Note: the PDK is modified. The flow below ran on ASAP7 with modified .lib files, in which the cells' delays, pin capacitances and power were randomly rescaled. The results are therefore not those of the original ASAP7. The other PDK files (.lef, .gds, wire RC) are unchanged.

**config.mk**
```make
export PLATFORM = asap7
export DESIGN_NAME = proc_gen
export DESIGN_NICKNAME = d
export VERILOG_FILES = /design/src/rtl/proc_gen.sv
export SDC_FILE = /design/constraint.sdc
export NUM_CORES = 1
export LEC_CHECK = 0
export BC_NLDM_LIB_FILES = /design/modified/asap7sc7p5t_AO_RVT_FF_nldm_211120.lib /design/modified/asap7sc7p5t_INVBUF_RVT_FF_nldm_220122.lib /design/modified/asap7sc7p5t_OA_RVT_FF_nldm_211120.lib /design/modified/asap7sc7p5t_SIMPLE_RVT_FF_nldm_211120.lib /design/modified/asap7sc7p5t_SEQ_RVT_FF_nldm_220123.lib
export BUFFER_PORTS_ARGS = -buffer_cell BUFx2_ASAP7_75t_R
export CAP_MARGIN = 5
export CORE_UTILIZATION = 45
export CORNER = BC
export CTS_BUF_LIST = BUFx16f_ASAP7_75t_R
export CTS_CLUSTER_SIZE = 12
export DETAILED_ROUTE_END_ITERATION = 10
export SLEW_MARGIN = 15
export SYNTH_ARGS = -nofsm -noshare
export SYNTH_HDL_FRONTEND = slang
export SYNTH_SLANG_ARGS = --single-unit
export TNS_END_PERCENT = 1
```
**constraint.sdc**
```tcl
# times in ps, capacitances in fF
create_clock -name Clock -period 1750 [get_ports Clock]
set_input_delay 175 -clock Clock [delete_from_list [all_inputs] [get_ports Clock]]
set_output_delay 175 -clock Clock [all_outputs]
set_load 1 [all_outputs]
```
**src/rtl/proc_gen.sv**
```systemverilog
// proc_gen: parametrised multicycle processor with a shared bus,
// 2^RB registers, four-step counter and registered carry/zero flags.
module proc_gen #(
  parameter int N  = 8,
  parameter int RB = 2
) (
  input  logic          Clock,
  input  logic          Reset,
  input  logic          w,
  input  logic [N-1:0]  Data,
  input  logic [2:0]    F,
  input  logic [RB-1:0] Rx,
  input  logic [RB-1:0] Ry,
  output logic [N-1:0]  BusWires,
  output logic          Done,
  output logic          Busy,
  output logic          Carry,
  output logic          Zero
);

  localparam int NR = 1 << RB;

  typedef enum logic [1:0] {
    T0, T1, T2, T3
  } step_t;

  step_t t, t_nx;

  logic [2:0]    f;
  logic [RB-1:0] rx, ry;
  logic [N-1:0]  rf [NR];
  logic [N-1:0]  a, g;

  logic          one_step;
  logic          ext, gout, rout;
  logic [RB-1:0] rsel;
  logic          a_ld, g_ld, rx_ld;

  logic [N:0]    sum;
  logic [N-1:0]  res;
  logic          c_nx;

  assign one_step = (f == 3'b000) || (f == 3'b001);
  assign Busy     = (t != T0);

  always_comb begin
    t_nx  = T0;
    Done  = 1'b0;
    ext   = 1'b0;
    gout  = 1'b0;
    rout  = 1'b0;
    rsel  = '0;
    a_ld  = 1'b0;
    g_ld  = 1'b0;
    rx_ld = 1'b0;
    unique case (t)
      T0: t_nx = w ? T1 : T0;
      T1: begin
        if (one_step) begin
          Done  = 1'b1;
          rx_ld = 1'b1;
          ext   = (f == 3'b001);
          rout  = (f == 3'b000);
          rsel  = ry;
        end else begin
          rout = 1'b1;
          rsel = rx;
          a_ld = 1'b1;
          t_nx = T2;
        end
      end
      T2: begin
        rout = 1'b1;
        rsel = ry;
        g_ld = 1'b1;
        t_nx = T3;
      end
      T3: begin
        gout  = 1'b1;
        rx_ld = 1'b1;
        Done  = 1'b1;
      end
    endcase
  end

  // Fixed driver priority keeps the bus single-sourced
  always_comb begin
    if (ext)       BusWires = Data;
    else if (gout) BusWires = g;
    else if (rout) BusWires = rf[rsel];
    else           BusWires = '0;
  end

  always_comb begin
    sum  = '0;
    res  = '0;
    c_nx = 1'b0;
    unique case (f)
      3'b000, 3'b001: begin
        res  = '0;
        c_nx = 1'b0;
      end
      3'b010: begin
        sum  = {1'b0, a} + {1'b0, BusWires};
        res  = sum[N-1:0];
        c_nx = sum[N];
      end
      3'b011: begin
        sum  = {1'b0, a} + {1'b0, ~BusWires} + (N+1)'(1);
        res  = sum[N-1:0];
        c_nx = sum[N];
      end
      3'b100: res = a & BusWires;
      3'b101: res = a | BusWires;
      3'b110: res = a ^ BusWires;
      3'b111: begin
        res  = {1'b0, a[N-1:1]};
        c_nx = a[0];
      end
    endcase
  end

  always_ff @(posedge Clock) begin
    if (Reset) begin
      t     <= T0;
      f     <= '0;
      rx    <= '0;
      ry    <= '0;
      a     <= '0;
      g     <= '0;
      Carry <= 1'b0;
      Zero  <= 1'b0;
      for (int i = 0; i < NR; i++) rf[i] <= '0;
    end else begin
      t <= t_nx;
      if (t == T0 && w) begin
        f  <= F;
        rx <= Rx;
        ry <= Ry;
      end
      if (a_ld) a <= BusWires;
      if (g_ld) begin
        g     <= res;
        Carry <= c_nx;
        Zero  <= (res == '0);
      end
      if (rx_ld) rf[rx] <= BusWires;
    end
  end

endmodule

```
**asap7_excerpts/config.mk**
```make
# From asap7/config.mk (excerpt)
# A value set with ?= is a default, which the design's own settings replace.
export DONT_USE_CELLS          = *x1p*_ASAP7* *xp*_ASAP7*
export DONT_USE_CELLS          += SDF* ICG*
export PLACE_DENSITY ?= 0.60
export MIN_ROUTING_LAYER       ?= M2
export MIN_CLK_ROUTING_LAYER   ?= M4
export MAX_ROUTING_LAYER       ?= M7
```
**asap7_excerpts/tech.lef**
```lef
# From asap7/lef/asap7_tech_1x_201209.lef (excerpt)
LAYER M1
  TYPE ROUTING ;
  DIRECTION VERTICAL ;
  PITCH 0.036 ;
  WIDTH 0.018 ;
END M1
LAYER M2
  TYPE ROUTING ;
  DIRECTION HORIZONTAL ;
  WIDTH 0.018 ;
  PITCH 0.045 0.036 ;
END M2
LAYER M3
  TYPE ROUTING ;
  DIRECTION VERTICAL ;
  PITCH 0.036 ;
  WIDTH 0.018 ;
END M3
LAYER M4
  TYPE ROUTING ;
  DIRECTION HORIZONTAL ;
  PITCH 0.048 ;
  WIDTH 0.024 ;
END M4
LAYER M5
  TYPE ROUTING ;
  DIRECTION VERTICAL ;
  PITCH 0.048 ;
  WIDTH 0.024 ;
END M5
LAYER M6
  TYPE ROUTING ;
  DIRECTION HORIZONTAL ;
  PITCH 0.064 ;
  WIDTH 0.032 ;
END M6
LAYER M7
  TYPE ROUTING ;
  DIRECTION VERTICAL ;
  PITCH 0.064 ;
  WIDTH 0.032 ;
  TYPE ROUTING ;
  DIRECTION VERTICAL ;
END M7
# From asap7/lef/asap7sc7p5t_28_R_1x_220121a.lef (excerpt)
SITE asap7sc7p5t
  CLASS CORE ;
  SIZE 0.054 BY 0.270 ;
END asap7sc7p5t
```
**asap7_excerpts/setRC.tcl**
```tcl
# From asap7/setRC.tcl (excerpt)
# Resistance in kohm and capacitance in fF, per um of wire. Final timing uses extracted values instead.
set_layer_rc -layer M2 -resistance 4.62311E-02 -capacitance 1.84542E-01
set_layer_rc -layer M3 -resistance 3.63251E-02 -capacitance 1.53955E-01
set_layer_rc -layer M4 -resistance 2.03083E-02 -capacitance 1.89434E-01
set_layer_rc -layer M5 -resistance 1.93005E-02 -capacitance 1.71593E-01
set_layer_rc -layer M6 -resistance 1.18619E-02 -capacitance 1.76146E-01
set_layer_rc -layer M7 -resistance 1.25311E-02 -capacitance 1.47030E-01
set_wire_rc -signal -resistance 3.23151E-02 -capacitance 1.73323E-01
set_wire_rc -clock -resistance 5.13971E-02 -capacitance 1.44549E-01
```
**asap7_excerpts/modified/cells.lib**
```liberty
/* modified .lib (not the original values) */
/* An excerpt, not the whole library; the values are the modified ones that the flow read. Cells:
   for some kinds of gate, the type with the most instances after synthesis of run 1. Some cells of
   the worst setup path after layout of run 1 are included. Some of that path's arcs have their
   delay table, with only the index points near the path's slews and loads. Where several tables fit
   an arc's edges, the slowest sets its delay; tables that set no delay on this path are left out.
   Further tables are examples, with their first few index points only. All files have the units and
   conditions of the first. Everything else is left out. */
/* /design/modified/asap7sc7p5t_AO_RVT_FF_nldm_211120.lib (modified) */
library (asap7sc7p5t_AO_RVT_FF_nldm_211120) {
  delay_model : table_lookup;
  capacitive_load_unit (1,ff);
  leakage_power_unit : "1pW";
  time_unit : "1ps";
  voltage_unit : "1V";
  nom_voltage : 0.77;
  lu_table_template (delay_template_7x7_x1) {
    variable_1 : input_net_transition;
    variable_2 : total_output_net_capacitance;
  }
  cell (AO21x1_ASAP7_75t_R) {
    area : 0.08748;
    leakage_power () {
      value : 47.5688;
    }
    pin (Y) {
      direction : output;
      function : "(A1 * A2) + (B)";
    }
    pin (A1) {
      direction : input;
      capacitance : 0.595208;
    }
    pin (A2) {
      direction : input;
      capacitance : 0.608806;
    }
    pin (B) {
      direction : input;
      capacitance : 0.609084;
    }
  }
  cell (AOI221x1_ASAP7_75t_R) {
    area : 0.20412;
    pin (Y) {
      direction : output;
      function : "(!A1 * !B1 * !C) + (!A1 * !B2 * !C) + (!A2 * !B1 * !C) + (!A2 * !B2 * !C)";
      timing () {
        related_pin : "A1";
        timing_sense : negative_unate;
        timing_type : combinational;
        when : "(A2 * B1 * !B2 * !C)";
        cell_rise (delay_template_7x7_x1) {
          index_1 ("10, 20");
          index_2 ("5.76, 11.52, 23.04");
          values ( \
            "44.0266, 75.3006, 137.782", \
            "46.7271, 78.0699, 140.595" \
          );
        }
      }
    }
    pin (A1) {
      direction : input;
      capacitance : 0.936636;
    }
    pin (A2) {
      direction : input;
      capacitance : 0.892521;
    }
    pin (B1) {
      direction : input;
      capacitance : 0.938936;
    }
    pin (B2) {
      direction : input;
      capacitance : 0.89971;
    }
    pin (C) {
      direction : input;
      capacitance : 0.915207;
    }
  }
}
/* /design/modified/asap7sc7p5t_INVBUF_RVT_FF_nldm_220122.lib (modified) */
library (asap7sc7p5t_INVBUF_RVT_FF_nldm_211120) {
  lu_table_template (delay_template_7x7_x1) {
    variable_1 : input_net_transition;
    variable_2 : total_output_net_capacitance;
  }
  cell (BUFx2_ASAP7_75t_R) {
    area : 0.0729;
    leakage_power () {
      value : 40.8799;
    }
    pin (Y) {
      direction : output;
      function : "A";
      timing () {
        related_pin : "A";
        timing_sense : positive_unate;
        timing_type : combinational;
        cell_rise (delay_template_7x7_x1) {
          index_1 ("5, 10");
          index_2 ("1.44, 2.88, 5.76");
          values ( \
            "15.0146, 17.7206, 22.5189", \
            "16.8187, 19.5178, 24.319" \
          );
        }
      }
    }
    pin (A) {
      direction : input;
      capacitance : 0.669369;
    }
  }
  cell (INVx1_ASAP7_75t_R) {
    area : 0.04374;
    leakage_power () {
      value : 31.3116;
    }
    pin (Y) {
      direction : output;
      function : "!A";
      timing () {
        related_pin : "A";
        timing_sense : negative_unate;
        timing_type : combinational;
        cell_fall (delay_template_7x7_x1) {
          index_1 ("160, 320");
          index_2 ("5.76, 11.52");
          values ( \
            "44.01, 66.6609", \
            "56.6239, 86.931" \
          );
        }
      }
    }
    pin (A) {
      direction : input;
      capacitance : 0.69739;
    }
  }
}
/* /design/modified/asap7sc7p5t_OA_RVT_FF_nldm_211120.lib (modified) */
library (asap7sc7p5t_OA_RVT_FF_nldm_211120) {
  lu_table_template (delay_template_7x7_x1) {
    variable_1 : input_net_transition;
    variable_2 : total_output_net_capacitance;
  }
  power_lut_template (power_template_7x7_x1) {
    variable_1 : input_transition_time;
    variable_2 : total_output_net_capacitance;
  }
  cell (OA211x2_ASAP7_75t_R) {
    area : 0.11664;
    leakage_power () {
      value : 104.376;
    }
    pin (Y) {
      direction : output;
      function : "(A1 * B * C) + (A2 * B * C)";
      internal_power () {
        related_pin : "C";
        when : "(!A1 * A2 * B)";
        rise_power (power_template_7x7_x1) {
          index_1 ("5, 10");
          index_2 ("1.44, 2.88, 5.76");
          values ( \
            "0.171728, 0.176218, 0.183127", \
            "0.170136, 0.174473, 0.181443" \
          );
        }
      }
    }
    pin (A1) {
      direction : input;
      capacitance : 0.487049;
    }
    pin (A2) {
      direction : input;
      capacitance : 0.513377;
    }
    pin (B) {
      direction : input;
      capacitance : 0.393315;
    }
    pin (C) {
      direction : input;
      capacitance : 0.402535;
    }
  }
  cell (OA222x2_ASAP7_75t_R) {
    area : 0.17496;
    pin (Y) {
      direction : output;
      function : "(A1 * B1 * C1) + (A1 * B1 * C2) + (A1 * B2 * C1) + (A1 * B2 * C2) + (A2 * B1 * C1) + (A2 * B1 * C2) + (A2 * B2 * C1) + (A2 * B2 * C2)";
      timing () {
        related_pin : "A1";
        timing_sense : positive_unate;
        timing_type : combinational;
        when : "(!A2 * !B1 * B2 * !C1 * C2)";
        cell_rise (delay_template_7x7_x1) {
          index_1 ("10, 20");
          index_2 ("1.44, 2.88");
          values ( \
            "28.0712, 31.4627", \
            "30.991, 34.3962" \
          );
        }
      }
    }
    pin (A1) {
      direction : input;
      capacitance : 0.587563;
    }
    pin (A2) {
      direction : input;
      capacitance : 0.548425;
    }
    pin (B1) {
      direction : input;
      capacitance : 0.547315;
    }
    pin (B2) {
      direction : input;
      capacitance : 0.506322;
    }
    pin (C1) {
      direction : input;
      capacitance : 0.550474;
    }
    pin (C2) {
      direction : input;
      capacitance : 0.520424;
    }
  }
}
/* /design/modified/asap7sc7p5t_SIMPLE_RVT_FF_nldm_211120.lib (modified) */
library (asap7sc7p5t_SIMPLE_RVT_FF_nldm_250407) {
  lu_table_template (delay_template_7x7) {
    variable_1 : input_net_transition;
    variable_2 : total_output_net_capacitance;
  }
  power_lut_template (power_template_7x7) {
    variable_1 : input_transition_time;
    variable_2 : total_output_net_capacitance;
  }
  cell (AND2x2_ASAP7_75t_R) {
    area : 0.08748;
    cell_leakage_power : 90.4756;
    leakage_power () {
      value : 90.4756;
    }
    pin (Y) {
      direction : output;
      function : "(A * B)";
      timing () {
        related_pin : "B";
        timing_sense : positive_unate;
        timing_type : combinational;
        cell_fall (delay_template_7x7) {
          index_1 ("20, 40, 80, 160");
          index_2 ("1.44, 2.88, 5.76");
          values ( \
            "19.5204, 21.8376, 25.8319", \
            "24.5228, 26.9865, 31.0818", \
            "31.5952, 34.2502, 38.5587", \
            "41.7402, 44.7264, 49.3002" \
          );
        }
      }
    }
    pin (A) {
      direction : input;
      capacitance : 0.52594;
    }
    pin (B) {
      direction : input;
      capacitance : 0.53662;
    }
  }
  cell (MAJx2_ASAP7_75t_R) {
    area : 0.13122;
    cell_leakage_power : 70.163;
    leakage_power () {
      value : 70.163;
    }
    pin (Y) {
      direction : output;
      function : "(A * B) + (A * C) + (B * C)";
      timing () {
        related_pin : "C";
        timing_sense : positive_unate;
        timing_type : combinational;
        when : "(!A * B)";
        cell_fall (delay_template_7x7) {
          index_1 ("10, 20, 40");
          index_2 ("1.44, 2.88");
          values ( \
            "31.6657, 35.5308", \
            "35.3782, 39.235", \
            "41.367, 45.3266" \
          );
        }
      }
    }
    pin (A) {
      direction : input;
      capacitance : 0.811909;
    }
    pin (B) {
      direction : input;
      capacitance : 1.53836;
    }
    pin (C) {
      direction : input;
      capacitance : 1.32478;
    }
  }
  cell (NAND2x1_ASAP7_75t_R) {
    area : 0.08748;
    cell_leakage_power : 50.3857;
    leakage_power () {
      value : 50.3857;
    }
    pin (Y) {
      direction : output;
      function : "(!A) + (!B)";
      timing () {
        related_pin : "A";
        timing_sense : negative_unate;
        timing_type : combinational;
        cell_rise (delay_template_7x7) {
          index_1 ("5, 10, 20");
          index_2 ("0.72, 1.44, 2.88");
          values ( \
            "7.36719, 9.26934, 12.9668", \
            "8.92428, 10.8378, 14.5605", \
            "11.6796, 13.9564, 17.8258" \
          );
        }
      }
      internal_power () {
        related_pin : "B";
        rise_power (power_template_7x7) {
          index_1 ("5, 10");
          index_2 ("0.72, 1.44");
          values ( \
            "0.168345, 0.184055", \
            "0.15354, 0.167171" \
          );
        }
      }
    }
    pin (A) {
      direction : input;
      capacitance : 1.04661;
    }
    pin (B) {
      direction : input;
      capacitance : 1.04813;
    }
  }
  cell (NOR2x1_ASAP7_75t_R) {
    area : 0.08748;
    cell_leakage_power : 30.7348;
    leakage_power () {
      value : 30.7348;
    }
    pin (Y) {
      direction : output;
      function : "(!A * !B)";
      timing () {
        related_pin : "A";
        timing_sense : negative_unate;
        timing_type : combinational;
        cell_rise (delay_template_7x7) {
          index_1 ("5, 10");
          index_2 ("0.72, 1.44, 2.88");
          values ( \
            "12.0128, 15.3573, 21.8988", \
            "14.1705, 17.6218, 24.196" \
          );
        }
      }
    }
    pin (A) {
      direction : input;
      capacitance : 1.35091;
    }
    pin (B) {
      direction : input;
      capacitance : 1.3692;
    }
  }
  cell (OR3x1_ASAP7_75t_R) {
    area : 0.08748;
    cell_leakage_power : 41.4998;
    leakage_power () {
      value : 41.4998;
    }
    pin (Y) {
      direction : output;
      function : "(A) + (B) + (C)";
    }
    pin (A) {
      direction : input;
      capacitance : 0.712528;
    }
    pin (B) {
      direction : input;
      capacitance : 0.668374;
    }
    pin (C) {
      direction : input;
      capacitance : 0.704432;
    }
  }
  cell (OR4x1_ASAP7_75t_R) {
    area : 0.10206;
    pin (Y) {
      direction : output;
      function : "(A) + (B) + (C) + (D)";
      timing () {
        related_pin : "D";
        timing_sense : positive_unate;
        timing_type : combinational;
        cell_fall (delay_template_7x7) {
          index_1 ("10, 20");
          index_2 ("11.52, 23.04");
          values ( \
            "91.101, 135.001", \
            "93.571, 137.491" \
          );
        }
      }
    }
    pin (A) {
      direction : input;
      capacitance : 0.716054;
    }
    pin (B) {
      direction : input;
      capacitance : 0.668873;
    }
    pin (C) {
      direction : input;
      capacitance : 0.667444;
    }
    pin (D) {
      direction : input;
      capacitance : 0.687183;
    }
  }
  cell (XNOR2x2_ASAP7_75t_R) {
    area : 0.16038;
    cell_leakage_power : 111.143;
    leakage_power () {
      value : 111.143;
    }
    pin (Y) {
      direction : output;
      function : "(A * B) + (!A * !B)";
      timing () {
        related_pin : "A";
        timing_sense : non_unate;
        timing_type : combinational;
        cell_rise (delay_template_7x7) {
          index_1 ("5, 10");
          index_2 ("1.44, 2.88, 5.76");
          values ( \
            "27.9927, 31.0536, 36.5492", \
            "29.5524, 32.6207, 38.1108" \
          );
        }
      }
    }
    pin (A) {
      direction : input;
      capacitance : 1.26622;
    }
    pin (B) {
      direction : input;
      capacitance : 1.18678;
    }
  }
}
/* /design/modified/asap7sc7p5t_SEQ_RVT_FF_nldm_220123.lib (modified) */
library (asap7sc7p5t_SEQ_RVT_FF_nldm_220123) {
  lu_table_template (delay_template_7x7) {
    variable_1 : input_net_transition;
    variable_2 : total_output_net_capacitance;
  }
  power_lut_template (passive_power_template_7x1) {
    variable_1 : input_transition_time;
  }
  cell (DFFHQNx1_ASAP7_75t_R) {
    area : 0.2916;
    leakage_power () {
      value : 75.349;
    }
    pin (QN) {
      direction : output;
      function : "IQN";
      timing () {
        related_pin : "CLK";
        timing_sense : non_unate;
        timing_type : rising_edge;
        cell_fall (delay_template_7x7) {
          index_1 ("5, 10, 20");
          index_2 ("11.52, 23.04, 46.08");
          values ( \
            "87.3722, 123.897, 195.477", \
            "89.4006, 125.947, 197.528", \
            "93.0764, 129.584, 201.165" \
          );
        }
      }
    }
    pin (CLK) {
      direction : input;
      capacitance : 0.454149;
      internal_power () {
        when : "(!D * !QN)";
        fall_power (passive_power_template_7x1) {
          index_1 ("5, 10, 20");
          values ( \
            "0.430663, 0.427187, 0.424093" \
          );
        }
      }
    }
    pin (D) {
      direction : input;
      capacitance : 0.540574;
    }
    ff (IQN,IQNN) {
      clocked_on : "CLK";
      next_state : "!D";
    }
  }
}
```
Results with the modified .lib:
# Yosys cells after proc, flatten, opt, wreduce, memory -nomap -nowiden
# Memory sizes are Yosys's and may differ from the RTL's.
# Index checks and enable logic that the tools add are counted.
[totals] rom_bits=0 ram_bits=32 mem_count=1 in_bits=18 ff_bits=27 latch_bits=0 word_cells=62
[classes] add_sub_neg=3 mux=28 n_bitwise=4 n_shift=0 n_reduce_logical=8 n_eq_ne=10 n_div=0 order_cmp=0 n_mul=0
[mem_list] name="rf" words=4 word_bits=8 rd=1 rd_clocked_by_memory_dff=0 wr=4 line_no="31" source="logic [N-1:0] rf [NR];"
[op_table] operator="one-hot mux 8 bit (7 select lines)" n=1
[op_table] operator="two-way mux 8 bit" n=4
[op_table] operator="adder 8 x 8 -> 9 bit" n=2
[op_table] operator="two-way mux 1 bit" n=15
[op_table] operator="equality test 3 bit, second input constant" n=4
[op_table] operator="adder 9 x 1 -> 9 bit, second input constant" n=1
[op_table] operator="bitwise AND 8 bit" n=1
[op_table] operator="logical NOT 8 bit" n=1
[op_table] operator="NOT 8 bit" n=1
[op_table] operator="OR 8 bit" n=1
[op_table] operator="OR reduction 8 bit" n=1
[op_table] operator="XOR 8 bit" n=1
[op_table] operator="equality test 3 x 2 -> 1 bit, second input constant" n=2
[op_table] operator="two-way mux 2 bit" n=3
[op_table] operator="one-hot mux 2 bit (3 select lines)" n=1
[op_table] operator="equality test 2 bit, second input constant" n=2
[op_table] operator="one-hot mux 1 bit (2 select lines)" n=2
[op_table] operator="one-hot mux 2 bit (2 select lines)" n=1
[op_table] operator="equality test 3 x 1 -> 1 bit, second input constant" n=1
[op_table] operator="logical NOT 3 bit" n=1
[op_table] operator="one-hot mux 1 bit (3 select lines)" n=1
[op_table] operator="equality test 2 x 1 -> 1 bit, second input constant" n=1
[op_table] operator="logical NOT 2 bit" n=1
[op_table] operator="nonzero test 2 bit" n=1
[op_table] operator="3 further kinds" n=3

# Longest topological paths before layout
# Gate-level depths: netlist of run 1.
# An unclocked memory read counts as a cell.
[depth] depth_word=13 depth_mapped=20 depth_no_buf=17

# Worst setup path after synthesis of run 1
# Ideal clock, no wire load.
[synth_timing] path_type="input port to flip-flop" startpoint="input port Data[1]" endpoint="register Zero" stages=14 n_path_buf=0 t_required_ps=1730.5 slack_ps=1097.8 arrival_ps=632.7 cell_sequence="AO32x1 > AOI221x1 > INVx4 > MAJx2 > AO21x2 > MAJx2 > MAJx2 > MAJx2 > MAJx2 > FAx1 > INVx1 > OA222x2 > AND3x1 > AO33x2"
[synth_via] elab_chain_cells=6 elab_cells_between_ends=10 cone_classes="add/sub: 3; mux: 2; bitwise: 4; reduce/logical: 1"
[synth_rtl] item="from (decl)" line_no="10" source="input logic [N-1:0] Data,"
[synth_rtl] item="two-way mux 8 bit *" line_no="88" source="if (ext) BusWires = Data;"
[synth_rtl] item="named net BusWires[1]" line_no="14" source="output logic [N-1:0] BusWires,"
[synth_rtl] item="NOT 8 bit" line_no="109" source="sum = {1'b0, a} + {1'b0, ~BusWires} + (N+1)'(1);"
[synth_rtl] item="adder 8 x 8 -> 9 bit" line_no="109"
[synth_rtl] item="adder 9 x 1 -> 9 bit" line_no="109"
[synth_rtl] item="one-hot mux 8 bit (7 select lines) *" line_no="98" source="unique case (f)"
[synth_rtl] item="logical NOT 8 bit *" line_no="145" source="Zero <= (res == '0);"
[synth_rtl] item="to (signal assigned)" line_no="145"
[synth_rtl] item="to (decl)" line_no="18" source="output logic Zero"
# Mark *: on every way through the listed nets, which the timed path passes. The rest lies on a longest branch.
# A chain may end at the register's enable or synchronous reset.

# Final worst setup path of run 1
[layout_timing] startpoint="register f[2]" endpoint="register Zero"
[layout_via] elab_chain_cells=13 elab_cells_between_ends=29 cone_classes="add/sub: 3; eq/ne: 7; mux: 10; bitwise: 4; reduce/logical: 4; memory: 1"
[layout_rtl] item="from (decl)" line_no="29" source="logic [2:0] f;"
[layout_rtl] item="from (signal assigned)" line_no="126" source="f <= '0;"
[layout_rtl] item="from (signal assigned)" line_no="137" source="f <= F;"
[layout_rtl] item="equality test 3 x 1 -> 1 bit or logical NOT 3 bit (tied branches)"
[layout_rtl] item="logical OR 1 bit" line_no="43" source="assign one_step = (f == 3'b000) || (f == 3'b001);"
[layout_rtl] item="two-way mux 2 bit" line_no="59" source="if (one_step) begin"
[layout_rtl] item="one-hot mux 2 bit (2 select lines)" line_no="56" source="unique case (t)"
[layout_rtl] item="memory read (4 x 8 bit)"
[layout_rtl] item="two-way mux 8 bit" line_no="90" source="else if (rout) BusWires = rf[rsel];"
[layout_rtl] item="two-way mux 8 bit" line_no="89" source="else if (gout) BusWires = g;"
[layout_rtl] item="two-way mux 8 bit" line_no="88"
[layout_rtl] item="NOT 8 bit" line_no="109"
[layout_rtl] item="adder 8 x 8 -> 9 bit" line_no="109"
[layout_rtl] item="adder 9 x 1 -> 9 bit" line_no="109"
[layout_rtl] item="one-hot mux 8 bit (7 select lines) *" line_no="98"
[layout_rtl] item="logical NOT 8 bit *" line_no="145"
# Mark *: on every way between the ends. The rest lies on a longest branch, timed or not.

# Cells and area after synthesis of run 1, for the excerpt's cell types
[synth_cell_usage] lib_cell="DFFHQNx1" n=59 area_um2=17.204
[synth_cell_usage] lib_cell="INVx1" n=50 area_um2=2.187
[synth_cell_usage] lib_cell="NAND2x1" n=40 area_um2=3.499
[synth_cell_usage] lib_cell="BUFx2" n=38 area_um2=2.770
[synth_cell_usage] lib_cell="OR3x1" n=35 area_um2=3.062
[synth_cell_usage] lib_cell="OA211x2" n=32 area_um2=3.732
[synth_cell_usage] lib_cell="AO21x1" n=27 area_um2=2.362
[synth_cell_usage] lib_cell="AND2x2" n=26 area_um2=2.274
[synth_cell_usage] lib_cell="MAJx2" n=25 area_um2=3.280
[synth_cell_usage] lib_cell="NOR2x1" n=15 area_um2=1.312
[synth_cell_usage] lib_cell="AOI221x1" n=5 area_um2=1.021
[synth_cell_usage] lib_cell="XNOR2x2" n=5 area_um2=0.802
[synth_cell_usage] lib_cell="OR4x1" n=5 area_um2=0.510
[synth_cell_usage] lib_cell="OA222x2" n=4 area_um2=0.700
[synth_cell_usage] lib_cell="other types (28)" n=164 area_um2=19.785
[synth_cell_usage] lib_cell="total" n=530 area_um2=64.502

# Slew, load and delay along the final worst setup path of run 1
# Extracted parasitics: loads include the wires, and delays are computed at the effective capacitance, not at the whole load.
[layout_launch] path_type="flip-flop to flip-flop" launch_clock_arrival_ps=45.2
[layout_arcs] lib_cell="DFFHQNx1" arc="CLK->QN" edges="rise->fall" input_wire_delay_ps=0.0 input_transition_ps=10.2 output_load_fF=19.30 cell_delay_ps=112.4 out_arrival_ps=157.6
[layout_arcs] lib_cell="AND2x2" arc="B->Y" edges="fall->fall" input_wire_delay_ps=2.6 input_transition_ps=146.1 output_load_fF=3.03 cell_delay_ps=43.1 out_arrival_ps=203.3
[layout_arcs] lib_cell="OR4x1" arc="D->Y" edges="fall->fall" input_wire_delay_ps=0.2 input_transition_ps=15.6 output_load_fF=12.06 cell_delay_ps=92.7 out_arrival_ps=296.1
[layout_arcs] lib_cell="AND3x1" arc="C->Y" edges="fall->fall" input_wire_delay_ps=1.8 input_transition_ps=113.5 output_load_fF=2.05 cell_delay_ps=33.8 out_arrival_ps=331.8
[layout_arcs] lib_cell="AOI221x1" arc="A1->Y" edges="fall->rise" input_wire_delay_ps=0.2 input_transition_ps=15.3 output_load_fF=13.74 cell_delay_ps=87.8 out_arrival_ps=419.8
[layout_arcs] lib_cell="INVx1" arc="A->Y" edges="rise->fall" input_wire_delay_ps=2.0 input_transition_ps=184.6 output_load_fF=6.78 cell_delay_ps=49.8 out_arrival_ps=471.6
[layout_arcs] lib_cell="AND2x2" arc="B->Y" edges="fall->fall" input_wire_delay_ps=0.6 input_transition_ps=69.7 output_load_fF=1.30 cell_delay_ps=29.5 out_arrival_ps=501.7
[layout_arcs] lib_cell="AO21x2" arc="B->Y" edges="fall->fall" input_wire_delay_ps=0.1 input_transition_ps=9.3 output_load_fF=2.18 cell_delay_ps=29.3 out_arrival_ps=531.1
[layout_arcs] lib_cell="MAJx2" arc="C->Y" edges="fall->fall" input_wire_delay_ps=0.2 input_transition_ps=15.2 output_load_fF=1.37 cell_delay_ps=33.4 out_arrival_ps=564.6
[layout_arcs] lib_cell="MAJx2" arc="C->Y" edges="fall->fall" input_wire_delay_ps=0.1 input_transition_ps=14.9 output_load_fF=2.71 cell_delay_ps=36.8 out_arrival_ps=601.6
[layout_arcs] lib_cell="MAJx2" arc="C->Y" edges="fall->fall" input_wire_delay_ps=0.2 input_transition_ps=20.4 output_load_fF=1.60 cell_delay_ps=35.9 out_arrival_ps=637.6
[layout_arcs] lib_cell="MAJx2" arc="C->Y" edges="fall->fall" input_wire_delay_ps=0.2 input_transition_ps=16.5 output_load_fF=2.33 cell_delay_ps=36.4 out_arrival_ps=674.2
[layout_arcs] lib_cell="FAx1" arc="CI->CON" edges="fall->rise" input_wire_delay_ps=0.2 input_transition_ps=19.7 output_load_fF=0.73 cell_delay_ps=27.2 out_arrival_ps=701.6
[layout_arcs] lib_cell="FAx1" arc="CON->SN" edges="rise->fall" input_wire_delay_ps=0.0 input_transition_ps=52.8 output_load_fF=0.83 cell_delay_ps=23.7 out_arrival_ps=725.3
[layout_arcs] lib_cell="INVx1" arc="A->Y" edges="fall->rise" input_wire_delay_ps=0.1 input_transition_ps=47.4 output_load_fF=0.63 cell_delay_ps=11.3 out_arrival_ps=736.7
[layout_arcs] lib_cell="OA222x2" arc="A1->Y" edges="rise->rise" input_wire_delay_ps=0.0 input_transition_ps=13.3 output_load_fF=2.28 cell_delay_ps=30.9 out_arrival_ps=767.7
[layout_arcs] lib_cell="AND3x1" arc="A->Y" edges="rise->rise" input_wire_delay_ps=0.3 input_transition_ps=17.4 output_load_fF=0.64 cell_delay_ps=19.6 out_arrival_ps=787.6
[layout_arcs] lib_cell="AO33x2" arc="B3->Y" edges="rise->rise" input_wire_delay_ps=0.0 input_transition_ps=9.1 output_load_fF=0.84 cell_delay_ps=30.4 out_arrival_ps=818.1
[layout_path_end] arrival_ps=818.1 t_required_ps=1779.5 slack_ps=961.3

Results with the modified .lib:
==> results.cfg, run 1 <==
[sta]
worst_slew_pin_slew_ps = 196
drv_slew = 0
rsz0062_at_grt = no
relSlewSlack = 0.387
period_share = 0.451
fmax_ghz = 1.27
setup_viol = 0
fin_skew_ps = 4.24
tns_ps = 0
period_minus_slack_ps = 789
hold_violations = 0

[place]
dp_hpwl_um = 1150
gp_congestion = 0.528
port_buffers = 29

[worst_setup_path]
cp-start-kind = register
end_kind = register
cpPeakStageDelay_ps = 112
path_class = reg2reg
path_max_fanout = 20
reg2regPathDepth = 16
arrival_ps = 818
crit-reg2reg-launch = f[2]
cp_data_required_time_ps = 1779
r2r_end = Zero
crit_path_cell_trace = AND2x2, OR4x1, AND3x1, AOI221x1, INVx1, AND2x2, AO21x2, MAJx2, MAJx2, MAJx2, MAJx2, FAx1, INVx1, OA222x2, AND3x1, AO33x2
rrSetupSlack_ps = 961
slowest_stage = DFFHQNx1
crit_top_cell = MAJx2

[synthesis]
ys_ff_latch = 59
synth_nets = 551
yosysWarnings = 1
synth.largest_area_cell = DFFHQNx1
yosys-top-cells-count = DFFHQNx1 (59), INVx1 (50), NAND2x1 (40)
syn_area_per_cell_um2 = 0.122
synth_top_area_frac = 0.267
syn-cell-area_um2 = 64.5
synth_area_leaders = DFFHQNx1 (27%), OA211x2 (5.8%), NAND2x1 (5.4%)
synth_compound_gate_area_share = 0.342
synthArstFlopShare = 0
synth-adder-area-share = 0.0604
synth_comb_area_leader = compound AO/OA/AOI/OAI gates
ys.flop_type = DFFHQNx1
synth_cell_types = 42
postSynthCellCount = 530
synth-seq-area-share = 0.267
post-synth-top-count-cell = DFFHQNx1
synth_simple_gate_area_frac = 0.228
synthXorXnorAreaFrac = 0.0149

[worst_hold_path]
hp-class = reg2reg
min_from = rf[1][2]
hold_path_end = rf[1][2]
hold_depth = 1

[route]
via_per_inst = 8.17
dr.pass1.iters = 4
remaining_drc_errors = 0
wl_per_cell_um = 2.43
routed_wl_um = 1510
drt_iter0_drc = 79
vias = 5071
antenna_left = 0

[pwr]
vdd_ir_drop_max_v = 0.000458
leakagePower_nw = 32.6
power.density_nw_per_um2 = 1720
p_total_uw = 120

[run_status]
status = complete, no violations

[cts]
cts-resized-gates = 0
hold_buffers = 0
cts_tree = built
insertion_delay_ps = 46
h-tree-depth = 3
cts_setup_buffers = 0
cts_sinks = 59
clockBufferDepth = 2
clk_pin_slew_ps = 10
cts_root_buf = BUFx16f
cts_made_buffers = 9

[layout]
num-nets-final = 549
nFillCells = 756
ff_latch_area_um2 = 17.2
drive_gt1_frac = 0.347
area_growth_pct = 7.78
multi_input_area_um2 = 41.6
num_antenna_cells = 0

[die]
design.core.area_um2 = 142
std_cell_rows = 44
die_height_um = 14.0
fp.dieW_um = 14.0
die_area_um2 = 195
io_pins = 30
start_util = 0.455

[global_route]
grt_usage = 0.0944
grt_max_degree = 30
globalRouteOverflowTotal = 0
grt_pass1_wl_um = 2280
grt_pass1_vias = 4384

[flow_run]
cap_viol_max_count = 0
-- metal layers --
layer / part of all wire / wire length (um) / GRT usage
M2: 0.40 / 602 / 0.218
M3: 0.50 / 757 / 0.192
M4: 0.079 / 119 / 0.0210
M5: 0.019 / 29 / 0.0241
M6: 0 / 0 / 0
M7: 0 / 0 / 0
-- critical path: cells and delay by family (launching register included) --
kind	cells	cell delay, ps
adder cells (fa/ha/maj)	5	193
AO/OA/AOI/OAI	4	178
buffers and inverters	2	61
flip-flops	1	112
AND/OR/NAND/NOR	5	219
-- worst max-delay path by stage --
stage,startpoint,to,cells past startpoint,slack [ps]
3_3_place_gp,f[2],Zero,17,952
3_5_place_dp,f[2],Zero,17,942
4_1_cts,f[2],Zero,17,938
5_1_grt,f[2],Zero,16,938
2_1_floorplan,Data[1],Zero,14,1098
6_report,f[2],Zero,16,961
-- placed cells by master, fill, tap and decap left out, types with 3 or more instances in the layout --
master | synthesis | final
AO21x1 | 27 | 27
OR2x2 | 8 | 8
OA211x2 | 32 | 32
AOI211x1 | 5 | 5
AO32x1 | 6 | 6
OA33x2 | 5 | 5
AND3x1 | 21 | 21
AND4x1 | 5 | 5
NOR2x1 | 15 | 15
AO221x1 | 5 | 5
OAI22x1 | 16 | 16
FAx1 | 3 | 3
NAND2x1 | 40 | 40
INVx2 | 3 | 5
OAI21x1 | 30 | 30
AOI21x1 | 7 | 7
OA222x2 | 4 | 4
MAJx2 | 25 | 25
BUFx2 | 38 | 29
OR4x1 | 5 | 5
INVx1 | 50 | 50
NOR3x1 | 3 | 3
OA21x2 | 17 | 17
AOI221x1 | 5 | 5
INVx4 | 1 | 3
AOI22x1 | 7 | 7
DFFHQNx1 | 59 | 59
BUFx16f | 0 | 9
AO33x2 | 4 | 4
AND2x2 | 26 | 26
AO22x1 | 3 | 3
XNOR2x2 | 5 | 5
OR3x1 | 35 | 35
-- cell type report --
| type | instances | share of cell area |
|---|---|---|
| multi-input combinational | 374 | 0.598 |
| sequential | 59 | 0.247 |
| clock buffer | 9 | 0.0415 |
| tap | 88 | 0.0369 |
| inverter | 54 | 0.0352 |
| timing repair buffer | 30 | 0.0325 |
| clock inverter | 7 | 0.00818 |
-- registers in the layout, summed over array words and instances, names as in the netlist --
register / count
a: 8
Carry: 1
Zero: 1
f: 3
rx: 2
g: 8
rf: 32
t: 2
ry: 2
-- report_power, final --
group | internal (mW) | switching [mW]
Clock | 0.0303 | 0.0279
Sequential | 0.0316 | 0.00400
Combinational | 0.00946 | 0.0165
Total | 0.0714 | 0.0484
-- logic make-up (layout without fill, tap and decap cells) --
kind of cell               count (synthesis)  after routing
AOI/OAI and AO/OA                        178            178
and+or+nand+nor                          162            162
buffers and inverters                     97            100
DFF                                       59             59
adders and majority gates                 28             28
xor gates and xnor gates                   6              6
-- through the flow --
stage	hold WS, ps	area (um2)	std cells	setup WS [ps]	utilization
floorplan	44.5	64.5	530	1098	-
global placement	46.3	65.9	604	952	0.465
detailed placement	46.4	65.9	604	942	0.465
CTS	46.9	69.4	620	938	0.489
global route	47.9	69.5	621	938	0.490
finish	47.3	69.5	621	961	0.490
(Power assumes the default switching activity.)
==> inputs of run 2 (changes only) <==
Clock period 1750 ps to 780 ps, I/O delays scaled along.
Results with the modified .lib:
==> run 2 against run 1 <==
Fmax increased by 15%. Flip-flop and latch count unchanged. Cell count increased by 1.1%. Count of clock-buffer cells in the layout unchanged. Combinational power increased by 140%. Non-clock buffer count increased by 7. Clock skew decreased by 0.25 ps. Critical path type unchanged. Critical endpoint unchanged. Highest routed layer unchanged.
==> results.cfg, run 2 (synthesis results as in run 1) <==
[run_status]
status = complete, no violations

[route]
dr.pass1.iters = 4
m4_length_um = 122
wl_m3_um = 700
vias = 5014
routed_wl_um = 1480
drt_iter0_drc = 114
antenna_left = 0
wirelength_m2_um = 600
remaining_drc_errors = 0
top_layer = M5
wl_per_cell_um = 2.35
via_per_inst = 7.98

[pwr]
power.density_nw_per_um2 = 3740
vdd_ir_drop_max_v = 0.00110
leakagePower_nw = 32.8

[die]
die_height_um = 14.0
start_util = 0.455
fp.dieW_um = 14.0
die_area_um2 = 195
design.core.area_um2 = 142
std_cell_rows = 44
io_pins = 30

[global_route]
grt_pass1_vias = 4547
grt_pass1_wl_um = 2330
globalRouteOverflowTotal = 0
grt_usage = 0.0953
grt_max_degree = 30

[cts]
cts_root_buf = BUFx16f
clk_pin_slew_ps = 9
cts_setup_buffers = 0
h-tree-depth = 3
insertion_delay_ps = 46
cts_made_buffers = 9
hold_buffers = 0
cts_sinks = 59
clockBufferDepth = 2
cts-resized-gates = 0
cts_tree = built

[worst_hold_path]
min_from = rf[1][7]
hold_path_end = rf[1][7]
hp-class = reg2reg
hold_depth = 1

[layout]
reg_top3 = rf x32, a x8, g x8
largest_reg_flops = 32
final_cell_mix = DFFHQNx1 (59), INVx1 (53), NAND2x1 (40)
area_growth_pct = 8.41
final_common_cell = DFFHQNx1
top_register = rf
num-nets-final = 556
num_antenna_cells = 0
layout.cells.non_filler = 628
drive_gt1_frac = 0.350

[worst_setup_path]
r2r_end = Zero
crit_path_cell_trace = INVx1, OR3x1, OA211x2, AO21x1, AOI221x1, BUFx3, INVx1, AND2x2, AO21x2, MAJx2, MAJx2, MAJx2, MAJx2, FAx1, INVx1, OA222x2, AND3x1, AO33x2
rrSetupSlack_ps = 93
cp-start-kind = register
cp_data_required_time_ps = 810
path_max_fanout = 11
slowest_stage = DFFHQNx1
reg2regPathDepth = 18
path_buf_inv = 4
cpPeakStageDelay_ps = 87
crit_top_cell = MAJx2
crit-reg2reg-launch = t[0]
end_kind = register
arrival_ps = 716
critical-path-top-delay-family = adder cells
path_class = reg2reg

[place]
dp_hpwl_um = 1150
gp_congestion = 0.579
pre_cts_slack_ps = 101
dp_cells = 612
port_buffers = 29

[sta]
worst_slew_pin_slew_ps = 138
fin_skew_ps = 3.99
tns_ps = 0
period_minus_slack_ps = 687
drv_slew = 0
holdWs_ps = 46.9
fmax_ghz = 1.46
hold_violations = 0
setup_viol = 0
rsz0062_at_grt = no
relSlewSlack = 0.568
worst_slack_ps = 93.2
period_share = 0.880

[flow_run]
cap_viol_max_count = 0
[run 2: cell count changes in the layout (fill, tap and decap cells not counted), sizes merged]
cell,delta
BUF,+7
[run 2: layout make-up]
type | count | area, um2
Fill cell | 739 | 71.9
Multi-Input combinational cell | 374 | 41.6
Sequential cell | 59 | 17.2
Clock buffer | 9 | 2.89
Timing Repair Buffer | 37 | 2.81
Tap cell | 88 | 2.57
Inverter | 54 | 2.45
Clock inverter | 7 | 0.423
[run 2: how the worst max path moves through the flow]
stage,start,end,cells past startpoint
floorplan,f[2],Zero,17
global placement,t[1],Zero,18
detailed placement,t[1],Zero,18
CTS,t[1],Zero,18
global route,t[0],Zero,18
finish,t[0],Zero,18
[run 2: per-stage QoR]
| step | power (mW) | area, um2 | utilization |
|---|---|---|---|
| final | 0.261 | 69.9 | 0.493 |
| after global routing | 0.270 | 69.9 | 0.493 |
| after CTS | 0.263 | 69.9 | 0.493 |
| after detailed placement | 0.139 | 66.6 | 0.470 |
| after global placement | 0.139 | 66.6 | 0.470 |
| after floorplan | 0.132 | 64.5 | - |
[run 2: routing by layer]
layer  vias to the layer above  GRT usage
M1                        1926          -
M4                          40     0.0245
M3                         263      0.183
M2                        2785      0.223
M6                           0          0
M7                           -          0
M5                           0     0.0326
[run 2: power by group]
part | switching [mW] | leakage, nW | internal [mW]
logic | 0.0400 | 26.4 | 0.0212
registers | 0.00589 | 4.84 | 0.0711
clock network | 0.0564 | 1.61 | 0.0668
total | 0.102 | 32.8 | 0.159
==> inputs of run 3 (changes only) <==
Settings changed: CELL_PAD_IN_SITES_DETAIL_PLACEMENT set to 1, CELL_PAD_IN_SITES_GLOBAL_PLACEMENT set to 1, PLACE_DENSITY_LB_ADDON set to 0.1.
Results with the modified .lib:
==> run 3 against run 2 <==
Combinational power rose by 1%. Global-route usage up 0.83 points. Worst hold slack improved by 0.067 ps. Clock power down 3%. Flip-flop and latch count is the same. Count of clock-buffer cells in the layout stayed put. Non-clock buffer count fell by 1. Sequential share of layout area rose by 0.082 points. Cell area fell by 0.33%. Critical path type unchanged. Largest cell class unchanged. Largest power group unchanged.
==> results.cfg, run 3 (synthesis results as in run 1) <==
[cts]
cts_sinks = 59
h-tree-depth = 3
clockBufferDepth = 2
cts_made_buffers = 9
cts_root_buf = BUFx16f
cts_setup_buffers = 0
hold_buffers = 0
cts-resized-gates = 0
cts_tree = built
clk_pin_slew_ps = 9
insertion_delay_ps = 48

[route]
wirelength_m2_um = 689
wl_m3_um = 827
drt_iter0_drc = 169
remaining_drc_errors = 0
m4_length_um = 83
wl_per_cell_um = 2.60
dr.pass1.iters = 3
via_per_inst = 8.06
routed_wl_um = 1630
antenna_left = 0
vias = 5037

[worst_setup_path]
path_max_fanout = 11
crit-reg2reg-launch = t[0]
cp_data_required_time_ps = 813
end_kind = register
cp-start-kind = register
critical_path.startpoint = t[0]
path_class = reg2reg
arrival_ps = 707

[global_route]
gr-max-usage-layer = M2
grt_pass1_vias = 4632
m3_usage = 0.213
gr-usage-m2 = 0.242
grtUsagem4 = 0.0249
globalRouteOverflowTotal = 0
grt_usage = 0.104
grt_max_degree = 30
grt_pass1_wl_um = 2510

[place]
dp_hpwl_um = 1250
port_buffers = 29
gp_congestion = 0.560

[worst_hold_path]
hp-class = reg2reg
min_from = rf[1][2]

[die]
die_height_um = 14.0
fp.dieW_um = 14.0
std_cell_rows = 44
io_pins = 30
start_util = 0.455
design.core.area_um2 = 142
die_area_um2 = 195

[layout]
drive_gt1_frac = 0.348
top_register = rf
final_common_cell = DFFHQNx1
nFillCells = 959
final_cell_mix = DFFHQNx1 (59), INVx1 (52), NAND2x1 (40)
num_antenna_cells = 0
num-nets-final = 555
final_util = 0.492
largest_reg_flops = 32
area_growth_pct = 8.05
reg_top3 = rf x32, a x8, g x8

[sta]
fmax_ghz = 1.48
rsz0062_at_grt = no
worst_slew_pin_slew_ps = 147
period_share = 0.864
holdWs_ps = 46.9
setup_viol = 0
hold_violations = 0
fin_skew_ps = 5.54
relSlewSlack = 0.542
period_minus_slack_ps = 674
drv_slew = 0
tns_ps = 0

[pwr]
p_total_uw = 258
vdd_ir_drop_max_v = 0.00140
leakagePower_nw = 32.7
power.density_nw_per_um2 = 3710

[run_status]
status = complete, no violations

[flow_run]
cap_viol_max_count = 0
run 3: final cells by class:
type | count | area, um2 | area share
Clock buffer | 9 | 2.89 | 0.0414
Clock inverter | 5 | 0.277 | 0.00397
Inverter | 54 | 2.45 | 0.0351
Multi-Input combinational cell | 374 | 41.6 | 0.597
Sequential cell | 59 | 17.2 | 0.247
Tap cell | 88 | 2.57 | 0.0368
Timing Repair Buffer | 36 | 2.73 | 0.0391
run 3: through the flow:
step	cells	setup slack (ps)	instance area, um2
global route	625	87.0	69.7
CTS	625	106	69.7
global placement	611	116	66.5
floorplan	530	142	64.5
finish	625	106	69.7
detailed placement	611	110	66.5
run 3: final timing paths:
check	endpoint	slack [ps]	depth (start not counted)
setup reg to reg	Zero	106	17
setup / recovery	Zero	106	17
hold reg to reg	rf[1][2]	47	1
hold / removal	rf[1][2]	47	1
run 3: metal layers:
layer | share of wire | vias up
M7 | 0 | -
M6 | 0 | 0
M5 | 0.017 | 0
M4 | 0.051 | 34
M3 | 0.51 | 174
M2 | 0.42 | 2907
M1 | - | 1922
run 3: power by group:
part	leakage [nW]	total [mW]	switching [mW]	internal (mW)
sequential	4.84	0.0770	0.00588	0.0711
clock	1.52	0.119	0.0534	0.0660
combinational	26.3	0.0621	0.0409	0.0212
run 3: worst max-delay path: stages (launching register included):
cell and delay (ps):
DFFHQNx1 88, INVx1 37, OR3x1 62, OA211x2 41
AO21x1 25, AOI221x1 33, INVx4 18, MAJx2 40
AO21x2 30, MAJx2 33, MAJx2 37, MAJx2 35
MAJx2 36, FAx1 49, INVx1 12, OA222x2 31
AND3x1 19, AO33x2 30
